This design was run with a modified .lib file in place of the original IHP SG13G2 PDK's. Gate delays, capacitances and power were changed (see the excerpt below), so these are not the results of the original IHP SG13G2. The PDK's .lef, .gds and wire RC files are unchanged.

[config.mk]
export PLATFORM = ihp-sg13g2
export DESIGN_NAME = reaction_timer_multi_flat
export DESIGN_NICKNAME = d
export VERILOG_FILES = /design/src/rtl/reaction_timer_multi_pkg.sv /design/src/rtl/reaction_timer_multi_if.sv /design/src/rtl/reaction_timer_multi_bcd_counter.sv /design/src/rtl/reaction_timer_multi.sv /design/src/flat_wrapper.sv
export SDC_FILE = /design/constraint.sdc
export NUM_CORES = 1
export LEC_CHECK = 0
export BUFFER_PORTS_ARGS = -buffer_cell sg13g2_buf_2
export CAP_MARGIN = 20
export CORE_MARGIN = 20
export CORE_UTILIZATION = 38
export CTS_CLUSTER_DIAMETER = 80
export DETAILED_ROUTE_END_ITERATION = 8
export LIB_FILES = /design/modified/sg13g2_stdcell_typ_1p20V_25C.lib
export PLACE_DENSITY = 0.51
export RECOVER_POWER = 100
export SLEW_MARGIN = 20
export SYNTH_ARGS = -nofsm -noshare
export SYNTH_HDL_FRONTEND = slang
export SYNTH_SLANG_ARGS = --single-unit
export TNS_END_PERCENT = 20
[constraint.sdc]
create_clock -name clk -period 4.1 [get_ports clk]
set_clock_uncertainty 0.15 [all_clocks]
set_input_delay 0.82 -clock clk [delete_from_list [all_inputs] [get_ports clk]]
set_output_delay 0.82 -clock clk [all_outputs]
set_load 0.01 [all_outputs]
[src/rtl/reaction_timer_multi_pkg.sv]
// Shared types and helpers for the multi-digit reaction timer.
package reaction_timer_multi_pkg;

    // Top-level controller states; encoding is fixed so debug probes stay meaningful.
    typedef enum logic [2:0] {
        ST_IDLE  = 3'd0,
        ST_WAIT  = 3'd1,
        ST_REACT = 3'd2,
        ST_SHOW  = 3'd3,
        ST_FOUL  = 3'd4
    } state_t;

    // Galois feedback mask for x^16 + x^14 + x^13 + x^11 + 1 (right-shifting form).
    localparam logic [15:0] LFSR_TAPS = 16'hB400;

    // One LFSR step.
    function automatic logic [15:0] lfsr_step(input logic [15:0] s);
        return {1'b0, s[15:1]} ^ (s[0] ? LFSR_TAPS : 16'h0000);
    endfunction

    // BCD value with the lowest `digits` nibbles set to 9 (at most 8 digits).
    function automatic logic [31:0] bcd_all_nines(input int unsigned digits);
        logic [31:0] v;
        v = '0;
        for (int unsigned i = 0; i < 8; i++) begin
            if (i < digits) begin
                v[i*4 +: 4] = 4'd9;
            end
        end
        return v;
    endfunction

endpackage

[src/rtl/reaction_timer_multi_if.sv]
// Control/status bundle between the reaction timer and its user side
// (buttons, selector switch, LEDs and the seven-segment scanner).
interface reaction_timer_multi_if #(
    parameter int unsigned DIGITS = 4
);
    localparam int unsigned SELW = $clog2(DIGITS);

    logic            start_trigger;
    logic            user_trigger;
    logic            show_best;
    logic            go_led;
    logic            false_start;
    logic            result_valid;
    logic            overflow;
    logic            new_best;
    logic [3:0]      digit;
    logic [SELW-1:0] digit_sel;

    // User side: drives the buttons and selector, observes lamps and display.
    modport master (
        output start_trigger, user_trigger, show_best,
        input  go_led, false_start, result_valid, overflow, new_best,
               digit, digit_sel
    );

    // Timer side.
    modport slave (
        input  start_trigger, user_trigger, show_best,
        output go_led, false_start, result_valid, overflow, new_best,
               digit, digit_sel
    );

endinterface

[src/rtl/reaction_timer_multi_bcd_counter.sv]
// Multi-digit BCD up-counter with synchronous clear that holds at all 9s.
module bcd_counter
    import reaction_timer_multi_pkg::*;
#(
    parameter int unsigned DIGITS = 4
) (
    input  logic                clk,
    input  logic                rst,
    input  logic                clr,
    input  logic                inc,
    output logic [4*DIGITS-1:0] value,
    output logic                full
);

    localparam int unsigned    W     = 4 * DIGITS;
    localparam logic [W-1:0]   NINES = W'(bcd_all_nines(DIGITS));

    logic [W-1:0] incremented;

    assign full = (value == NINES);

    // Ripple the +1 through the digits: a 9 rolls to 0 and passes the carry on.
    always_comb begin : ripple
        logic carry;
        incremented = value;
        carry       = 1'b1;
        for (int unsigned i = 0; i < DIGITS; i++) begin
            if (carry) begin
                if (value[i*4 +: 4] == 4'd9) begin
                    incremented[i*4 +: 4] = 4'd0;
                end else begin
                    incremented[i*4 +: 4] = value[i*4 +: 4] + 4'd1;
                    carry                 = 1'b0;
                end
            end
        end
    end

    // Count register; increments requested at all 9s are dropped.
    always_ff @(posedge clk or negedge rst) begin
        if (!rst) begin
            value <= '0;
        end else if (clr) begin
            value <= '0;
        end else if (inc && !full) begin
            value <= incremented;
        end
    end

endmodule

[src/rtl/reaction_timer_multi.sv]
// Reaction-time benchmark: random go delay, false-start detection,
// saturating BCD millisecond result, best-time memory and a scanned
// digit output for the seven-segment display driver.
module reaction_timer_multi
    import reaction_timer_multi_pkg::*;
#(
    parameter int unsigned CLK_HZ       = 50000,
    parameter int unsigned TICKS_PER_MS = CLK_HZ / 1000,
    parameter int unsigned DIGITS       = 4,
    parameter int unsigned MIN_DELAY_MS = 1000,
    parameter int unsigned RAND_BITS    = 12,
    parameter logic [15:0] LFSR_SEED    = 16'hACE1,
    parameter int unsigned SCAN_DIV     = 1
) (
    input logic                  clk,
    input logic                  rst,
    reaction_timer_multi_if.slave bus
);

    localparam int unsigned       W         = 4 * DIGITS;
    localparam int unsigned       PW        = $clog2(TICKS_PER_MS);
    localparam int unsigned       SELW      = $clog2(DIGITS);
    localparam int unsigned       SW        = (SCAN_DIV > 1) ? $clog2(SCAN_DIV) : 1;
    localparam logic [PW-1:0]     PRE_LAST  = PW'(TICKS_PER_MS - 1);
    localparam logic [SELW-1:0]   SEL_LAST  = SELW'(DIGITS - 1);
    localparam logic [SW-1:0]     SCAN_LAST = SW'(SCAN_DIV - 1);
    localparam logic [15:0]       RAND_MASK = 16'((32'd1 << RAND_BITS) - 32'd1);
    localparam logic [W-1:0]      NINES     = W'(bcd_all_nines(DIGITS));

    state_t          state;
    logic [15:0]     lfsr;
    logic            armed;
    logic            start_q;
    logic            user_q;
    logic            start_rise;
    logic            user_rise;
    logic [PW-1:0]   pre;
    logic            pre_wrap;
    logic [31:0]     delay_ms;
    logic [31:0]     ms_cnt;
    logic            go_led;
    logic            false_start;
    logic            result_valid;
    logic            overflow;
    logic            new_best;
    logic [W-1:0]    result;
    logic [W-1:0]    best;
    logic            res_full;
    logic            enter_wait;
    logic            res_inc;
    logic [SW-1:0]   scan_cnt;
    logic            scan_adv;
    logic [SELW-1:0] sel;
    logic [SELW-1:0] sel_nxt;
    logic [W-1:0]    src;
    logic [3:0]      digit;

    // `armed` masks the first cycle after reset so a button already held
    // at reset release is captured as the old level rather than seen as a rise.
    assign start_rise = armed & bus.start_trigger & ~start_q;
    assign user_rise  = armed & bus.user_trigger  & ~user_q;
    assign pre_wrap   = (pre == PRE_LAST);

    assign enter_wait = start_rise &&
                        ((state == ST_IDLE) || (state == ST_SHOW) || (state == ST_FOUL));
    // The tick coinciding with the user press is dropped so the shown count
    // equals the value present when the press was detected.
    assign res_inc    = (state == ST_REACT) && pre_wrap && !user_rise;

    // Trigger history for rising-edge detection.
    always_ff @(posedge clk or negedge rst) begin
        if (!rst) begin
            armed   <= 1'b0;
            start_q <= 1'b0;
            user_q  <= 1'b0;
        end else begin
            armed   <= 1'b1;
            start_q <= bus.start_trigger;
            user_q  <= bus.user_trigger;
        end
    end

    // Free-running random source, stepped every clock in every state.
    always_ff @(posedge clk or negedge rst) begin
        if (!rst) begin
            lfsr <= LFSR_SEED;
        end else begin
            lfsr <= lfsr_step(lfsr);
        end
    end

    bcd_counter #(
        .DIGITS (DIGITS)
    ) u_result (
        .clk   (clk),
        .rst   (rst),
        .clr   (enter_wait),
        .inc   (res_inc),
        .value (result),
        .full  (res_full)
    );

    // Controller: state, delay timing, ms prescaler, best time and status outputs.
    always_ff @(posedge clk or negedge rst) begin
        if (!rst) begin
            state        <= ST_IDLE;
            pre          <= '0;
            delay_ms     <= '0;
            ms_cnt       <= '0;
            go_led       <= 1'b0;
            false_start  <= 1'b0;
            result_valid <= 1'b0;
            overflow     <= 1'b0;
            new_best     <= 1'b0;
            best         <= NINES;
        end else begin
            new_best <= 1'b0;
            unique case (state)
                ST_IDLE, ST_SHOW, ST_FOUL: begin
                    if (start_rise) begin
                        state        <= ST_WAIT;
                        delay_ms     <= MIN_DELAY_MS + 32'(lfsr & RAND_MASK);
                        ms_cnt       <= '0;
                        pre          <= '0;
                        overflow     <= 1'b0;
                        go_led       <= 1'b0;
                        false_start  <= 1'b0;
                        result_valid <= 1'b0;
                    end
                end
                ST_WAIT: begin
                    if (user_rise) begin
                        state       <= ST_FOUL;
                        false_start <= 1'b1;
                    end else begin
                        pre <= pre_wrap ? '0 : pre + 1'b1;
                        if (pre_wrap) begin
                            ms_cnt <= ms_cnt + 32'd1;
                            if (ms_cnt == delay_ms - 32'd1) begin
                                state  <= ST_REACT;
                                go_led <= 1'b1;
                            end
                        end
                    end
                end
                ST_REACT: begin
                    if (user_rise) begin
                        state        <= ST_SHOW;
                        go_led       <= 1'b0;
                        result_valid <= 1'b1;
                        if (!overflow && (result < best)) begin
                            best     <= result;
                            new_best <= 1'b1;
                        end
                    end else begin
                        pre <= pre_wrap ? '0 : pre + 1'b1;
                        if (pre_wrap && res_full) begin
                            overflow <= 1'b1;
                        end
                    end
                end
                default: begin
                    state <= ST_IDLE;
                end
            endcase
        end
    end

    assign scan_adv = (scan_cnt == SCAN_LAST);
    assign src      = bus.show_best ? best : result;

    // Next display index, wrapping at DIGITS-1 even when DIGITS is not a power of two.
    always_comb begin
        sel_nxt = sel;
        if (scan_adv) begin
            sel_nxt = (sel == SEL_LAST) ? '0 : sel + 1'b1;
        end
    end

    // Display scan: the nibble is fetched with the index it is presented with.
    always_ff @(posedge clk or negedge rst) begin
        if (!rst) begin
            scan_cnt <= '0;
            sel      <= '0;
            digit    <= '0;
        end else begin
            scan_cnt <= scan_adv ? '0 : scan_cnt + 1'b1;
            sel      <= sel_nxt;
            digit    <= 4'(src >> {sel_nxt, 2'b00});
        end
    end

    assign bus.go_led       = go_led;
    assign bus.false_start  = false_start;
    assign bus.result_valid = result_valid;
    assign bus.overflow     = overflow;
    assign bus.new_best     = new_best;
    assign bus.digit        = digit;
    assign bus.digit_sel    = sel;

endmodule

[src/flat_wrapper.sv]
// flat-port wrapper written by rule: the top's interface ports become plain ports
module reaction_timer_multi_flat import reaction_timer_multi_pkg::*;
#(
    parameter int unsigned CLK_HZ       = 50000,
    parameter int unsigned TICKS_PER_MS = CLK_HZ / 1000,
    parameter int unsigned DIGITS       = 4,
    parameter int unsigned MIN_DELAY_MS = 1000,
    parameter int unsigned RAND_BITS    = 12,
    parameter logic [15:0] LFSR_SEED    = 16'hACE1,
    parameter int unsigned SCAN_DIV     = 1
)
  (clk, rst, bus_start_trigger, bus_user_trigger, bus_show_best, bus_go_led, bus_false_start, bus_result_valid, bus_overflow, bus_new_best, bus_digit, bus_digit_sel);
  reaction_timer_multi_if #(.DIGITS(DIGITS)) bus_i ();
  input logic clk;
  input logic rst;
  input wire logic [$bits(bus_i.start_trigger)-1:0] bus_start_trigger;
  input wire logic [$bits(bus_i.user_trigger)-1:0] bus_user_trigger;
  input wire logic [$bits(bus_i.show_best)-1:0] bus_show_best;
  output wire logic [$bits(bus_i.go_led)-1:0] bus_go_led;
  output wire logic [$bits(bus_i.false_start)-1:0] bus_false_start;
  output wire logic [$bits(bus_i.result_valid)-1:0] bus_result_valid;
  output wire logic [$bits(bus_i.overflow)-1:0] bus_overflow;
  output wire logic [$bits(bus_i.new_best)-1:0] bus_new_best;
  output wire logic [$bits(bus_i.digit)-1:0] bus_digit;
  output wire logic [$bits(bus_i.digit_sel)-1:0] bus_digit_sel;
  assign bus_i.start_trigger = bus_start_trigger;
  assign bus_i.user_trigger = bus_user_trigger;
  assign bus_i.show_best = bus_show_best;
  assign bus_go_led = bus_i.go_led;
  assign bus_false_start = bus_i.false_start;
  assign bus_result_valid = bus_i.result_valid;
  assign bus_overflow = bus_i.overflow;
  assign bus_new_best = bus_i.new_best;
  assign bus_digit = bus_i.digit;
  assign bus_digit_sel = bus_i.digit_sel;
  reaction_timer_multi #(.CLK_HZ(CLK_HZ), .TICKS_PER_MS(TICKS_PER_MS), .DIGITS(DIGITS), .MIN_DELAY_MS(MIN_DELAY_MS), .RAND_BITS(RAND_BITS), .LFSR_SEED(LFSR_SEED), .SCAN_DIV(SCAN_DIV)) u_core (.clk(clk), .rst(rst), .bus(bus_i));
endmodule
[ihp-sg13g2_excerpts/config.mk]
# Some lines of ihp-sg13g2/config.mk
# The design's config.mk overrides what is set with ?=.
export DONT_USE_CELLS += \
sg13g2_lgcp_1 \
sg13g2_sighold \
sg13g2_slgcp_1 \
sg13g2_dfrbp_2
export IO_PLACER_V ?= Metal2
export IO_PLACER_H ?= Metal3
export MIN_ROUTING_LAYER    ?= Metal2
export MAX_ROUTING_LAYER    ?= Metal5
[ihp-sg13g2_excerpts/tech.lef]
# Some lines of ihp-sg13g2/lef/sg13g2_tech.lef
LAYER Metal2
  TYPE ROUTING ;
  DIRECTION VERTICAL ;
  PITCH 0.48 ;
  WIDTH 0.20 ;
END Metal2
LAYER Metal3
  TYPE ROUTING ;
  DIRECTION HORIZONTAL ;
  PITCH 0.42 ;
  WIDTH 0.20 ;
END Metal3
LAYER Metal4
  TYPE ROUTING ;
  DIRECTION VERTICAL ;
  PITCH 0.48 ;
  WIDTH 0.20 ;
END Metal4
LAYER Metal5
  TYPE ROUTING ;
  DIRECTION HORIZONTAL ;
  PITCH 0.42 ;
  WIDTH 0.20 ;
END Metal5
# Some lines of ihp-sg13g2/lef/sg13g2_stdcell.lef
SITE CoreSite
  CLASS CORE ;
  SIZE 0.48 BY 3.78 ;
END CoreSite
[ihp-sg13g2_excerpts/setRC.tcl]
# Some lines of ihp-sg13g2/setRC.tcl
# kohm/um and pF/um, for estimates until the routed wires are extracted.
set_layer_rc -layer Metal2 -resistance 2.53519E-03 -capacitance 1.69121E-04
set_layer_rc -layer Metal3 -resistance 1.54329E-03 -capacitance 1.82832E-04
set_layer_rc -layer Metal4 -resistance 6.31424E-04 -capacitance 1.66454E-04
set_layer_rc -layer Metal5 -resistance 6.84051E-04 -capacitance 8.57431E-05
set_wire_rc -signal -resistance 2.07259E-03 -capacitance 1.73072E-04
set_wire_rc -clock -resistance 2.48603E-03 -capacitance 1.44812E-04
[ihp-sg13g2_excerpts/modified/cells.lib]
/* modified .lib (not the original values) */
/* An excerpt, not the whole library; the values are the modified ones that the flow read. It holds,
   for a selection of cell families, the type with the most total area after synthesis of the first
   run. Some cells of the worst setup path after synthesis of the first run are included. Delay
   tables are given for some arcs of that path, cut to the rows and columns near its slews and
   loads. Where several tables fit an arc's edges, the slowest sets its delay; tables that set no
   delay on this path are left out. The other tables are samples, cut to their first index points.
   Everything else is left out. */
/* /design/modified/sg13g2_stdcell_typ_1p20V_25C.lib (modified) */
library (sg13g2_stdcell_typ_1p20V_25C) {
  delay_model : table_lookup;
  capacitive_load_unit (1,pf);
  leakage_power_unit : "1pW";
  time_unit : "1ns";
  voltage_unit : "1V";
  nom_voltage : 1.2;
  power_lut_template (POWER_7x7ds1) {
    variable_1 : input_transition_time;
    variable_2 : total_output_net_capacitance;
  }
  lu_table_template (TIMING_DELAY_7x7ds1) {
    variable_1 : input_net_transition;
    variable_2 : total_output_net_capacitance;
  }
  power_lut_template (passive_POWER_7x1ds1) {
    variable_1 : input_transition_time;
  }
  cell (sg13g2_a21oi_1) {
    area : 9.072;
    cell_leakage_power : 161.413;
    pin (Y) {
      direction : "output";
      function : "!((A1*A2)+B1)";
      timing () {
        related_pin : "A1";
        timing_sense : negative_unate;
        timing_type : combinational;
        cell_rise (TIMING_DELAY_7x7ds1) {
          index_1 ("0.0186, 0.0966, 0.174");
          index_2 ("0.001, 0.0234, 0.039");
          values ( \
            "0.0422192, 0.160833, 0.241862", \
            "0.065383, 0.190046, 0.271457", \
            "0.0780629, 0.214607, 0.297054" \
          );
        }
      }
    }
    pin (A1) {
      direction : "input";
      capacitance : 0.00229058;
      rise_capacitance : 0.0022693;
      fall_capacitance : 0.00231186;
    }
    pin (A2) {
      direction : "input";
      capacitance : 0.00231761;
      rise_capacitance : 0.00235282;
      fall_capacitance : 0.0022824;
    }
    pin (B1) {
      direction : "input";
      capacitance : 0.0021875;
      rise_capacitance : 0.00224109;
      fall_capacitance : 0.00213392;
    }
  }
  cell (sg13g2_and2_1) {
    area : 9.072;
    cell_leakage_power : 196.782;
    pin (X) {
      direction : "output";
      function : "(A*B)";
    }
    pin (A) {
      direction : "input";
      capacitance : 0.00226288;
      rise_capacitance : 0.00226449;
      fall_capacitance : 0.00226126;
    }
    pin (B) {
      direction : "input";
      capacitance : 0.00225715;
      rise_capacitance : 0.00230465;
      fall_capacitance : 0.00220964;
    }
  }
  cell (sg13g2_and3_1) {
    area : 12.7008;
    pin (X) {
      direction : "output";
      function : "(A*B*C)";
      timing () {
        related_pin : "B";
        timing_sense : positive_unate;
        timing_type : combinational;
        cell_rise (TIMING_DELAY_7x7ds1) {
          index_1 ("0.0186, 0.0966");
          index_2 ("0.001, 0.0234");
          values ( \
            "0.0921675, 0.162352", \
            "0.120696, 0.191551" \
          );
        }
      }
    }
    pin (A) {
      direction : "input";
      capacitance : 0.00225679;
      rise_capacitance : 0.00225045;
      fall_capacitance : 0.00226312;
    }
    pin (B) {
      direction : "input";
      capacitance : 0.00223782;
      rise_capacitance : 0.00227531;
      fall_capacitance : 0.00220034;
    }
    pin (C) {
      direction : "input";
      capacitance : 0.00224501;
      rise_capacitance : 0.00229318;
      fall_capacitance : 0.00219683;
    }
  }
  cell (sg13g2_buf_1) {
    area : 7.2576;
    cell_leakage_power : 140.103;
    pin (X) {
      direction : "output";
      function : "A";
    }
    pin (A) {
      direction : "input";
      capacitance : 0.00228602;
      rise_capacitance : 0.00231566;
      fall_capacitance : 0.00225639;
    }
  }
  cell (sg13g2_buf_2) {
    area : 9.072;
    pin (X) {
      direction : "output";
      function : "A";
      timing () {
        related_pin : "A";
        timing_sense : positive_unate;
        timing_type : combinational;
        cell_rise (TIMING_DELAY_7x7ds1) {
          index_1 ("0.0186, 0.0966");
          index_2 ("0.001, 0.0468");
          values ( \
            "0.0863452, 0.194351", \
            "0.144003, 0.253673" \
          );
        }
      }
    }
    pin (A) {
      direction : "input";
      capacitance : 0.00264545;
      rise_capacitance : 0.00268963;
      fall_capacitance : 0.00260128;
    }
  }
  cell (sg13g2_buf_4) {
    area : 14.5152;
    pin (X) {
      direction : "output";
      function : "A";
      timing () {
        related_pin : "A";
        timing_sense : positive_unate;
        timing_type : combinational;
        cell_rise (TIMING_DELAY_7x7ds1) {
          index_1 ("0.0186, 0.0966, 0.174");
          index_2 ("0.001, 0.0936");
          values ( \
            "0.109129, 0.225567", \
            "0.173345, 0.291605", \
            "0.218786, 0.340854" \
          );
        }
      }
    }
    pin (A) {
      direction : "input";
      capacitance : 0.00373917;
      rise_capacitance : 0.00389779;
      fall_capacitance : 0.00358056;
    }
  }
  cell (sg13g2_dfrbpq_1) {
    area : 48.9888;
    cell_leakage_power : 663.671;
    pin (Q) {
      direction : "output";
      function : "IQ";
      timing () {
        related_pin : "CLK";
        timing_sense : non_unate;
        timing_type : rising_edge;
        cell_rise (TIMING_DELAY_7x7ds1) {
          index_1 ("0.0186, 0.0966");
          index_2 ("0.001, 0.0234, 0.039");
          values ( \
            "0.14537, 0.206047, 0.246331", \
            "0.180311, 0.241523, 0.281915" \
          );
        }
      }
    }
    pin (CLK) {
      direction : "input";
      capacitance : 0.00254811;
      rise_capacitance : 0.0027318;
      fall_capacitance : 0.00233379;
      internal_power () {
        rise_power (passive_POWER_7x1ds1) {
          index_1 ("0.0186, 0.0966");
          values ( \
            "0.0109363, 0.0105539" \
          );
        }
      }
    }
    pin (D) {
      direction : "input";
      capacitance : 0.00130605;
      rise_capacitance : 0.00129677;
      fall_capacitance : 0.00131534;
    }
    pin (RESET_B) {
      direction : "input";
      capacitance : 0.00467973;
      rise_capacitance : 0.00468886;
      fall_capacitance : 0.00467211;
    }
    ff (IQ,IQN) {
      clear : "RESET_B'";
      clocked_on : "CLK";
      next_state : "D";
    }
  }
  cell (sg13g2_inv_1) {
    area : 5.4432;
    cell_leakage_power : 109.626;
    pin (Y) {
      direction : "output";
      function : "!(A)";
      timing () {
        related_pin : "A";
        timing_sense : negative_unate;
        timing_type : combinational;
        cell_fall (TIMING_DELAY_7x7ds1) {
          index_1 ("0.0186, 0.0966");
          index_2 ("0.001, 0.0234");
          values ( \
            "0.0176966, 0.0642119", \
            "0.0353189, 0.104886" \
          );
        }
      }
    }
    pin (A) {
      direction : "input";
      capacitance : 0.0030395;
      rise_capacitance : 0.00309435;
      fall_capacitance : 0.00298465;
    }
  }
  cell (sg13g2_mux2_1) {
    area : 18.144;
    cell_leakage_power : 591.214;
    pin (X) {
      direction : "output";
      function : "(!S*A0)+(S*A1)";
      timing () {
        related_pin : "S";
        timing_sense : negative_unate;
        timing_type : combinational;
        when : "(A0 * !A1)";
        cell_rise (TIMING_DELAY_7x7ds1) {
          index_1 ("0.0966, 0.174, 0.3294");
          index_2 ("0.001, 0.0234");
          values ( \
            "0.14142, 0.207299", \
            "0.161094, 0.226948", \
            "0.18902, 0.254934" \
          );
        }
      }
    }
    pin (A0) {
      direction : "input";
      capacitance : 0.00225225;
      rise_capacitance : 0.00228664;
      fall_capacitance : 0.00221784;
    }
    pin (A1) {
      direction : "input";
      capacitance : 0.00233653;
      rise_capacitance : 0.00237079;
      fall_capacitance : 0.00230228;
    }
    pin (S) {
      direction : "input";
      capacitance : 0.00409075;
      rise_capacitance : 0.00412824;
      fall_capacitance : 0.00405326;
    }
  }
  cell (sg13g2_nand2_1) {
    area : 7.2576;
    cell_leakage_power : 167.366;
    pin (Y) {
      direction : "output";
      function : "!(A*B)";
      internal_power () {
        related_pin : "B";
        rise_power (POWER_7x7ds1) {
          index_1 ("0.0186, 0.0966, 0.174");
          index_2 ("0.001, 0.0234, 0.039");
          values ( \
            "0.00178388, 0.0019188, 0.00189623", \
            "0.00164437, 0.00179431, 0.00179907", \
            "0.00175076, 0.00173792, 0.00177185" \
          );
        }
      }
    }
    pin (A) {
      direction : "input";
      capacitance : 0.0023376;
      rise_capacitance : 0.00237139;
      fall_capacitance : 0.00230382;
    }
    pin (B) {
      direction : "input";
      capacitance : 0.00241228;
      rise_capacitance : 0.00250778;
      fall_capacitance : 0.00231676;
    }
  }
  cell (sg13g2_nand4_1) {
    area : 10.8864;
    pin (Y) {
      direction : "output";
      function : "!(A*B*C*D)";
      timing () {
        related_pin : "D";
        timing_sense : negative_unate;
        timing_type : combinational;
        cell_fall (TIMING_DELAY_7x7ds1) {
          index_1 ("0.0186, 0.0966");
          index_2 ("0.001, 0.0234, 0.039");
          values ( \
            "0.0995476, 0.313068, 0.460127", \
            "0.130553, 0.347982, 0.495474" \
          );
        }
      }
    }
    pin (A) {
      direction : "input";
      capacitance : 0.00232553;
      rise_capacitance : 0.002351;
      fall_capacitance : 0.00230006;
    }
    pin (B) {
      direction : "input";
      capacitance : 0.00243838;
      rise_capacitance : 0.00251665;
      fall_capacitance : 0.00236009;
    }
    pin (C) {
      direction : "input";
      capacitance : 0.00245355;
      rise_capacitance : 0.00254212;
      fall_capacitance : 0.00236497;
    }
    pin (D) {
      direction : "input";
      capacitance : 0.00242947;
      rise_capacitance : 0.00252823;
      fall_capacitance : 0.00233071;
    }
  }
  cell (sg13g2_nor2_1) {
    area : 7.2576;
    cell_leakage_power : 154.238;
    pin (Y) {
      direction : "output";
      function : "!(A+B)";
      timing () {
        related_pin : "A";
        timing_sense : negative_unate;
        timing_type : combinational;
        cell_rise (TIMING_DELAY_7x7ds1) {
          index_1 ("0.0186, 0.0966");
          index_2 ("0.001, 0.0234");
          values ( \
            "0.050757, 0.20923", \
            "0.0793888, 0.246888" \
          );
        }
      }
    }
    pin (A) {
      direction : "input";
      capacitance : 0.00288865;
      rise_capacitance : 0.00286157;
      fall_capacitance : 0.00291572;
    }
    pin (B) {
      direction : "input";
      capacitance : 0.00277311;
      rise_capacitance : 0.00284313;
      fall_capacitance : 0.00270307;
    }
  }
  cell (sg13g2_o21ai_1) {
    area : 9.072;
    cell_leakage_power : 320.399;
    pin (Y) {
      direction : "output";
      function : "!((A1+A2)*B1)";
      timing () {
        related_pin : "A1";
        timing_sense : negative_unate;
        timing_type : combinational;
        cell_rise (TIMING_DELAY_7x7ds1) {
          index_1 ("0.0186, 0.0966, 0.174");
          index_2 ("0.001, 0.0234");
          values ( \
            "0.0568153, 0.190083", \
            "0.0810461, 0.217627", \
            "0.0968014, 0.2412" \
          );
        }
      }
      internal_power () {
        related_pin : "B1";
        rise_power (POWER_7x7ds1) {
          index_1 ("0.0186, 0.0966, 0.174");
          index_2 ("0.001, 0.0234, 0.039");
          values ( \
            "0.00234755, 0.00305944, 0.00304888", \
            "0.00213496, 0.00273227, 0.00278629", \
            "0.00234049, 0.00253175, 0.00272076" \
          );
        }
      }
    }
    pin (A1) {
      direction : "input";
      capacitance : 0.00320297;
      rise_capacitance : 0.00329097;
      fall_capacitance : 0.00311497;
    }
    pin (A2) {
      direction : "input";
      capacitance : 0.00317357;
      rise_capacitance : 0.00335116;
      fall_capacitance : 0.00299598;
    }
    pin (B1) {
      direction : "input";
      capacitance : 0.00304915;
      rise_capacitance : 0.00313464;
      fall_capacitance : 0.00296366;
    }
  }
  cell (sg13g2_or3_1) {
    area : 12.7008;
    cell_leakage_power : 288.958;
    pin (X) {
      direction : "output";
      function : "(A+B+C)";
      timing () {
        related_pin : "A";
        timing_sense : positive_unate;
        timing_type : combinational;
        cell_rise (TIMING_DELAY_7x7ds1) {
          index_1 ("0.0186, 0.0966, 0.174");
          index_2 ("0.001, 0.0234, 0.039");
          values ( \
            "0.0684298, 0.140129, 0.186461", \
            "0.111769, 0.183886, 0.230176", \
            "0.141233, 0.214508, 0.260758" \
          );
        }
      }
    }
    pin (A) {
      direction : "input";
      capacitance : 0.00241263;
      rise_capacitance : 0.00242247;
      fall_capacitance : 0.0024028;
    }
    pin (B) {
      direction : "input";
      capacitance : 0.0023507;
      rise_capacitance : 0.00238487;
      fall_capacitance : 0.00231652;
    }
    pin (C) {
      direction : "input";
      capacitance : 0.00223486;
      rise_capacitance : 0.00232443;
      fall_capacitance : 0.00214531;
    }
  }
  cell (sg13g2_tiehi) {
    area : 7.2576;
    cell_leakage_power : 75.4859;
    pin (L_HI) {
      direction : "output";
      function : "1";
    }
  }
  cell (sg13g2_xnor2_1) {
    area : 14.5152;
    cell_leakage_power : 294.098;
    pin (Y) {
      direction : "output";
      function : "!(A^B)";
      timing () {
        related_pin : "A";
        timing_sense : non_unate;
        timing_type : combinational;
        cell_rise (TIMING_DELAY_7x7ds1) {
          index_1 ("0.0186, 0.0966");
          index_2 ("0.001, 0.0234, 0.039");
          values ( \
            "0.0777864, 0.266573, 0.395176", \
            "0.117171, 0.312574, 0.441697" \
          );
        }
      }
    }
    pin (A) {
      direction : "input";
      capacitance : 0.00494718;
      rise_capacitance : 0.00497638;
      fall_capacitance : 0.00491797;
    }
    pin (B) {
      direction : "input";
      capacitance : 0.00447771;
      rise_capacitance : 0.00449646;
      fall_capacitance : 0.00445897;
    }
  }
}
The following results are with the modified .lib, not the original.
* Use of the excerpt's cells after synthesis of the first run
Cells by type:
- dfrbpq_1 | number 116, total area 5682.7 µm²
- o21ai_1 | number 67, total area 607.8 µm²
- nand2_1 | number 69, total area 500.8 µm²
- mux2_1 | number 26, total area 471.7 µm²
- nor2_1 | number 59, total area 428.2 µm²
- xnor2_1 | number 22, total area 319.3 µm²
- a21oi_1 | number 31, total area 281.2 µm²
- inv_1 | number 42, total area 228.6 µm²
- nand4_1 | number 14, total area 152.4 µm²
- buf_1 | number 19, total area 137.9 µm²
- buf_2 | number 14, total area 127.0 µm²
- and2_1 | number 13, total area 117.9 µm²
- buf_4 | number 7, total area 101.6 µm²
- or3_1 | number 6, total area 76.2 µm²
- and3_1 | number 4, total area 50.8 µm²
- tiehi | number 1, total area 7.3 µm²
- types not in the excerpt (20) | number 187, total area 2222.3 µm²
- all cells | number 697, total area 11513.8 µm²

* Worst setup path after synthesis of the first run, arc by arc
No wires, ideal clock.
Start of the path: kind input to register, arrival at the input port 0.8200 ns
Arcs:
- nand3b_1 | arc B->Y, edge in and out fall->rise, slew at the input 0.0000 ns, load capacitance 0.0039 pF, cell delay 0.0364 ns
- buf_4 | arc A->X, edge in and out rise->rise, slew at the input 0.0465 ns, load capacitance 0.0268 pF, cell delay 0.1647 ns
- and3_1 | arc B->X, edge in and out rise->rise, slew at the input 0.0686 ns, load capacitance 0.0023 pF, cell delay 0.1146 ns
- buf_1 | arc A->X, edge in and out rise->rise, slew at the input 0.0282 ns, load capacitance 0.0097 pF, cell delay 0.1222 ns
- and2_1 | arc B->X, edge in and out rise->rise, slew at the input 0.0764 ns, load capacitance 0.0027 pF, cell delay 0.0921 ns
- buf_2 | arc A->X, edge in and out rise->rise, slew at the input 0.0282 ns, load capacitance 0.0164 pF, cell delay 0.1298 ns
- and3_1 | arc B->X, edge in and out rise->rise, slew at the input 0.0695 ns, load capacitance 0.0088 pF, cell delay 0.1354 ns
- buf_8 | arc A->X, edge in and out rise->rise, slew at the input 0.0510 ns, load capacitance 0.0227 pF, cell delay 0.1234 ns
- nand4_1 | arc D->Y, edge in and out rise->fall, slew at the input 0.0405 ns, load capacitance 0.0040 pF, cell delay 0.1375 ns
- mux2_1 | arc S->X, edge in and out fall->rise, slew at the input 0.1056 ns, load capacitance 0.0031 pF, cell delay 0.1499 ns
- inv_1 | arc A->Y, edge in and out rise->fall, slew at the input 0.0318 ns, load capacitance 0.0013 pF, cell delay 0.0214 ns
End of the path: arrival 2.0473 ns, required time 3.8431 ns, setup slack 1.7958 ns

The following results are with the modified .lib, not the original.
==> results of run 1 <==
-- synthesized netlist by cell type, types with 4 or more instances --
cell type and number:
nand2b_1 20, o21ai_1 67, nand3b_1 7, inv_1 42, a21o_1 10, a221oi_1 5
xor2_1 16, and4_1 5, nand4_1 14, buf_1 19, a22oi_1 10, nor3_1 23
buf_2 14, and2_1 13, nor2_1 59, or2_1 7, or3_1 6, nor4_1 12
mux2_1 26, and3_1 4, mux4_1 5, buf_4 7, or4_1 4, nand3_1 33
nor2b_1 18, dfrbpq_1 116, xnor2_1 22, nand2_1 69, buf_8 4, a21oi_1 31
-- cells by family after synthesis --
group           count (synthesis)  synth area share
compound gates                123             0.104
xor+xnor                       38            0.0479
buf+inv                        86            0.0599
flops                         116             0.494
mux                            31            0.0575
other cells                     1          0.000630
simple gates                  302             0.237
-- final timing paths --
path                                      startpoint                               endpoint  cells past startpoint
setup / recovery           u_core.pre[3]$_DFFE_PN0P_  u_core.u_result.value[10]$_DFFE_PN0P_                      7
hold / removal              u_core.lfsr[2]$_DFF_PN0_               u_core.lfsr[1]$_DFF_PN0_                      0
setup reg to reg           u_core.pre[3]$_DFFE_PN0P_  u_core.u_result.value[10]$_DFFE_PN0P_                      7
hold reg to reg             u_core.lfsr[2]$_DFF_PN0_               u_core.lfsr[1]$_DFF_PN0_                      0
max in group asynchronous                        rst             u_core.best[0]$_DFFE_PN1P_                      4
min in group asynchronous                        rst              u_core.lfsr[13]$_DFF_PN1_                      2
-- worst register-to-register path, stage by stage (launching register included) --
cell and delay, ns:
dfrbpq_1 0.19, or2_1 0.14, nor3_1 0.42, nand4_1 0.52
nor3_1 0.59, nand3_1 0.22, xor2_1 0.20, nor2_1 0.08
-- metrics by stage --
| step | instance area (sq um) | hold slack [ns] |
|---|---|---|
| 6_report | 13100 | 0.0408 |
| 5_1_grt | 13100 | 0.0521 |
| 4_1_cts | 13200 | 0.0457 |
| 3_5_place_dp | 11600 | 0.0325 |
| 3_3_place_gp | 11600 | 0.0344 |
| 2_1_floorplan | 11500 | 0.0271 |
-- state kept, by name, summed over array words and instances, names as in the netlist, 3 cells and up --
name                   count
u_core.ms_cnt             32
u_core.best               16
u_core.lfsr               16
u_core.u_result.value     16
u_core.delay_ms           13
u_core.pre                 6
u_core.bus.digit           4
u_core.state               3
-- report_power, final --
part | internal [mW] | total (mW) | switching (mW)
clock | 1.83 | 2.28 | 0.445
combinational | 0.149 | 0.307 | 0.158
sequential | 1.62 | 1.68 | 0.0601
-- metal layers --
| metal | vias up | GRT usage | part of all wire |
|---|---|---|---|
| Metal1 | 2643 | - | - |
| Metal2 | 2216 | 0.152 | 0.54 |
| Metal3 | 74 | 0.0974 | 0.44 |
| Metal4 | 0 | 0 | 0.014 |
| Metal5 | - | 0 | 0 |
-- area by class of cell --
cell class | count | share of cell area
multi-input combinational | 494 | 0.389
clock buffer | 61 | 0.123
tie | 1 | 0.000554
inverter | 42 | 0.0174
sequential | 116 | 0.433
timing repair buffer | 66 | 0.0365
==> results.txt, run 1 <==
- The analysis attributes to cell leakage a power of ~1500 nW.
- Routability-driven placement finished with a final weighted congestion of approximately 0.47.
* Remaining number of nets flagged by the antenna check after routing: 0
- Worst relative slew slack: 0.775
- Worst supply voltage drop on vdd: around 0.0098 V
- Measured on the finished design, the core utilization comes to 0.444.
* Failing checks: max-fanout violations
- Clock-pin slew was measured on the worst setup and hold paths at 0.04 ns.
* First-pass DRT Iterations: 4
* Global-route usage over all layers: 0.0608
* Fillcell total: about 1800
- Warning count from the yosys run: 1
* Count of endpoints failing setup in the final report: 0
* Highest-delay cell along the critical path: nor3_1
- STA classifies the critical path startpoint as a flip-flop.
- Port buffer count: 15
- The first routing iteration left ~290 violations.
- In this run the power density over the cells is roughly 330 nW/um^2.
* Die X-Extent: between 200 and 250 um
- I/O pin count: 16
* Critical path required time: roughly 4.5 ns
- Each instance of the synthesized netlist takes up on average 16.5 sq um.
* HPWL after DPL: 14.6 mm
* First-pass GRT wire length: ~32 mm
- Growth of design area from synthesis to finish: 13.9%
- Number of H-tree levels: 5
* CTS tree: done
- The worst setup path is captured at a flip-flop.
- Gates resized, CTS repair: 0
- After the flow finishes, the layout carries non-filler instances totaling 780.
- Worst min path class: flip-flop to flip-flop
- When the netlist entered floorplanning its net count stood at about 700.
* Unrepaired setup endpoints after global routing: false
- For this block, the routed nets add up to 19.9 mm of wire.
- Initial core utilization: 0.390
* Slack of the worst reg-to-reg path: roughly 1.5 ns
- Number of placement rows: 45
* Final Power: roughly 4.3 mW
* Total negative slack: 0 ns
- In the routed layout, each cell is associated on average with a via count of 6.32.
- Number of buffers inserted by hold repair at cts: 0
- Wire segments on Metal4 add up to approximately 280 um in the final route.
- Largest stage delay, worst path: a little under 0.6 ns
* Metal3 WL post-DR: 8.82 mm
- The cell area that synthesis handed to floorplanning was 11500 sq um.
- Traced cell by cell, the critical path runs through or2_1, nor3_1, nand4_1, nor3_1, nand3_1, xor2_1, nor2_1.
- The most used flip-flop cell after synthesis is dfrbpq_1.
- Max-fanout violation count: 1
- DRC errors left: 0
- In this design, the largest share of critical-path delay is due to simple AND/OR/NAND/NOR gates.
* Most frequent CP cell: nor3_1
- Data arrival time of the critical path: between 2 and 3 ns
* Count of placed standard cells including taps: about 720
* Biggest area contributors in the synthesized netlist: dfrbpq_1, o21ai_1, nand2_1
* Final hold violation count: 0
- Core area: 29600 sq um
- Die Area: ~46000 sq um
* Num tapcells: 0
* Max Clock Freq: 0.382 GHz
- Library cell occupying the most area in the post-synthesis netlist: dfrbpq_1
* Routed WL per cell: about 26 um
- Via count of the first global-routing pass: just over 5000
- The number of different library cells used by synthesis comes to 36.
- In the synthesized netlist, the number of instances is around 700.
- Result of the run: finished, violations left
* Crit path time final: between 2 and 3 ns
- In the finished design, the share of the clock period the worst path needs comes to 0.639.
* Length of routed wiring on Metal2: 10.8 mm
- Worst slack at placement: roughly 1.0 ns
* Vias after detailed routing: between 4000 and 5000
* Flip-flop and latch count after synthesis: 116
- Y dimension of the die: 214 um
- For the pin with the worst max-slew slack, the measured transition is 0.564 ns.
* Number of antenna violations at the first check in global routing: 0
- The repair_antennas step left the layout with diodes totalling 0.
* Number of maximum-capacitance violations: 0
* Maximum number of pins on one net before global-route repair: 17
- Area taken by flip-flops and latches: between 5000 and 6000 sq um
- The critical path is of the flip-flop to flip-flop type.
* Critical path buffer and inverter count: 0
- Setup slack on the critical path of the routed design comes to 1.48 ns.
- The library cell used most frequently in the layout, excluding fill and tap cells, is dfrbpq_1.
- In the layout the commonest cells are dfrbpq_1, nand2_1, o21ai_1.
- Post-CTS timing repair inserted 0 buffers for setup.
- Counting the buffers created by CTS gives 49.
* Multi-input logic area: 5100 sq um
- Sequential-to-total area share from yosys stat: 0.494
- Clock Path Buffers: 3
* Overflow left after global routing: 0
- In the final layout, the share of cells above drive strength 1 is 0.0821.
- The net count of the finished layout is 775.
- Biggest fanout along the worst timing path: 7
- Counting every sink on the clock net gives 116.
- Share of the synthesized area in the top cell type: 0.494
* Root Driver: buf_8
* Total count of max-transition violations in the final report: 0
- Clock latency on the worst-skew pair: about 0.6 ns
(Power assumes the default switching activity.)
==> inputs of run 2 (changes only) <==
- clock period: 4.1 -> 2.72 ns (I/O delays scaled with it)
The following results are with the modified .lib, not the original.
==> run 2 against run 1 <==
Compared with the run above: the run still ends with max-fanout violations unresolved; worst setup slack got worse by 1.1 ns; worst hold slack improved by 0.0066 ns; sequential power increased by 51%; sequential share of layout area decreased by 0.37 points; critical path depth increased by 1; register-to-register slack got worse by 1.0 ns; power increased by 51%; clock power increased by 50%; global-route usage about the same; critical path type is now input pin to flip-flop; largest cell class unchanged; highest routed layer is now Metal5.
==> results.txt, run 2 (synthesis results as in run 1) <==
* Y dimension of the die: 214 um
* Number of antenna violations at the first check in global routing: 0
- Reg with most FFs: u_core.ms_cnt
- Growth of design area from synthesis to finish: 14.8%
- On the critical path, the stage with the largest delay is an instance of dlygate4sd3_1.
- Port buffer count: 15
* Violation count after the first detailed-route iteration: ~270
- Dividing the final minimum period by the clock period gives 0.872.
- The floorplan step defined a die boundary enclosing around 46000 sq um.
* Pwr dens: 486 nW/um^2
- Layout net count: between 700 and 800
* Via-to-Cell Ratio: roughly 6.4
- Combinational power share: 0.073
* Worst relative slew slack: 0.780
- The clock net in this run drives a total of about 120 sinks.
- At the worst endpoint, the arrival time is 2.72 ns.
* Kind of launch point of the worst setup path: input pin
* Number of placement rows: 45
- Hold slack final: roughly 0.047 ns
* Diode count: 0
- Once layout is complete, the utilization of the core stands at 0.447.
* Global-route usage over all layers: 0.0603
* Fillcell total: 1753
- The worst setup path is captured at a flip-flop.
- Worst min path class: flip-flop to flip-flop
- In the detailed route, the total length drawn on Metal4 is 361 um.
- During I/O placement, the number of pins put on the boundary was 16.
* Biggest fanout along the worst timing path: 8
* First-pass DRT Iterations: 4
- After layout, the worst setup slack is roughly 0.35 ns.
- Result of the run: finished, violations left
- Worst supply voltage drop on vdd: 0.00602 V
- Summed over all nets, the switching power comes to 992 uW.
* Metal3 WL post-DR: 8.63 mm
- The worst path needs 2.37 ns of the cycle, external delays included.
- For this block, the via count after detailed routing is approximately 5000.
- By startpoint and endpoint, the worst setup path is classified as input pin to flip-flop.
- Total count of max-transition violations in the final report: 0
- DRC errors left: 0
* First-pass GRT wire length: between 30 and 40 mm
- At the worst endpoint, the required time is between 3 and 4 ns.
- Walking the worst path, the cells encountered are dlygate4sd3_1, buf_1, nand3b_1, nor3_1, nand3b_1, nor3_1, buf_2, mux2_1.
* Routed WL per cell: 25.0 um
- At the end of routability-driven placement, the weighted congestion stood at between 0.4 and 0.5.
* Internal Power: between 5 and 6 mW
* Number of H-tree levels: 5
- Clock-pin slew was measured on the worst setup and hold paths at ~0.04 ns.
- Max Clock Freq: ~0.42 GHz
* Inserted Clock Buffers: roughly 50
- For this configuration, the core starts out at a cell density of 0.390.
- The cell family contributing the most delay on the critical path is buffers and inverters.
- Failing checks: max-fanout violations
* Final hold violation count: 0
* Portion of total power attributed to the clock network: 0.532
* Net switching share of the total power: 0.154
- Once detailed placement completed, the half-perimeter wirelength came to roughly 15 mm.
* Count of endpoints failing setup in the final report: 0
- Via count of the first global-routing pass: about 5100
- After floorplanning, the core was sized to cover 29600 sq um.
- Of the total power, registers draw 0.395.
- Leaving out fill and tap cells, the most frequent cell in the layout is dfrbpq_1.
- Die X-Extent: approximately 210 um
- Summed over all layers, the global routing overflow is 0.
* Max FFs per register: 32
- Setup repair after global routing left no endpoint under its margin.
- In the final layout, the share of cells above drive strength 1 is 0.0861.
* Clock latency on the worst-skew pair: ~0.6 ns
* Total cell area at the placement stage: around 12000 sq um
- In this design, the stage delay of the slowest critical-path cell is 0.53 ns.
* Max-fanout violation count: 1
* Total negative slack: 0 ns
* Static leakage power: about 1500 nW
- Summed area of non-filler cells in the final layout: around 13000 sq um
- Entering global routing, the biggest net connects 17 pins.
- Number of maximum-capacitance violations: 0
- Length of routed wiring on Metal2: ~11 mm
- At the pin with the least slew margin, the transition time is 0.551 ns.
- CTS tree: done
* Critical path buffer and inverter count: 3
- The count of nets left with antenna violations once routing finished came out at 0.
- The clock passes through at most 3 buffers.
* Worst slack at placement: ~0.28 ns
- After detailed routing, the total wire length is around 20 mm.
- Num tapcells: 0
- Root Driver: buf_8
- Most frequent cells in the layout: dfrbpq_1, buf_1, nand2_1
[run 2: layout make-up]
type / instances / area, sq um / area share
Multi-Input combinational cell: 494 / 5120 / 0.387
Tie cell: 1 / 7.26 / 0.000549
Timing Repair Buffer: 76 / 572 / 0.0432
Sequential cell: 116 / 5680 / 0.430
Inverter: 42 / 229 / 0.0173
Clock buffer: 61 / 1610 / 0.122
[run 2: worst paths after layout]
path	from	endpoint	slack [ns]	cells after the start
max reg2reg	u_core.delay_ms[1]$_DFFE_PN0P_	u_core.bus.go_led$_DFFE_PN0P_	0.46	7
min reg2reg	u_core.lfsr[2]$_DFF_PN0_	u_core.lfsr[1]$_DFF_PN0_	0.05	0
min	u_core.lfsr[2]$_DFF_PN0_	u_core.lfsr[1]$_DFF_PN0_	0.05	0
min in group asynchronous	rst	u_core.lfsr[2]$_DFF_PN0_	0.46	2
max	bus_user_trigger	u_core.best[7]$_DFFE_PN1P_	0.35	8
max in group asynchronous	rst	u_core.ms_cnt[5]$_DFFE_PN0P_	1.26	3
[run 2: stage by stage]
step | total power [mW] | std cells
after detailed placement | 3.04 | 727
after global placement | 3.02 | 727
after floorplan | 2.91 | 697
final | 6.43 | 790
after global routing | 6.65 | 790
after CTS | 6.48 | 790
[run 2: power groups by stage]
| stage | clock network, mW | registers [mW] | logic, mW |
|---|---|---|---|
| floorplan | 0 | 2.53 | 0.383 |
| global placement | 0 | 2.57 | 0.458 |
| detailed placement | 0 | 2.57 | 0.468 |
| CTS | 3.46 | 2.54 | 0.475 |
| global route | 3.57 | 2.56 | 0.530 |
| finish | 3.42 | 2.54 | 0.469 |
[run 2: routing by layer]
layer	vias up	global-route usage	part of all wire
Metal1	2672	-	-
Metal5	-	0	0.0020
Metal2	2295	0.149	0.54
Metal4	2	0.00127	0.018
Metal3	52	0.0964	0.44
[run 2: timing repair]
action / in CTS / in global routing
setup buffers: 0 / 0
hold endpoints to repair: 2 / 0
hold buffers: 2 / 0
resized for setup: 0 / 0
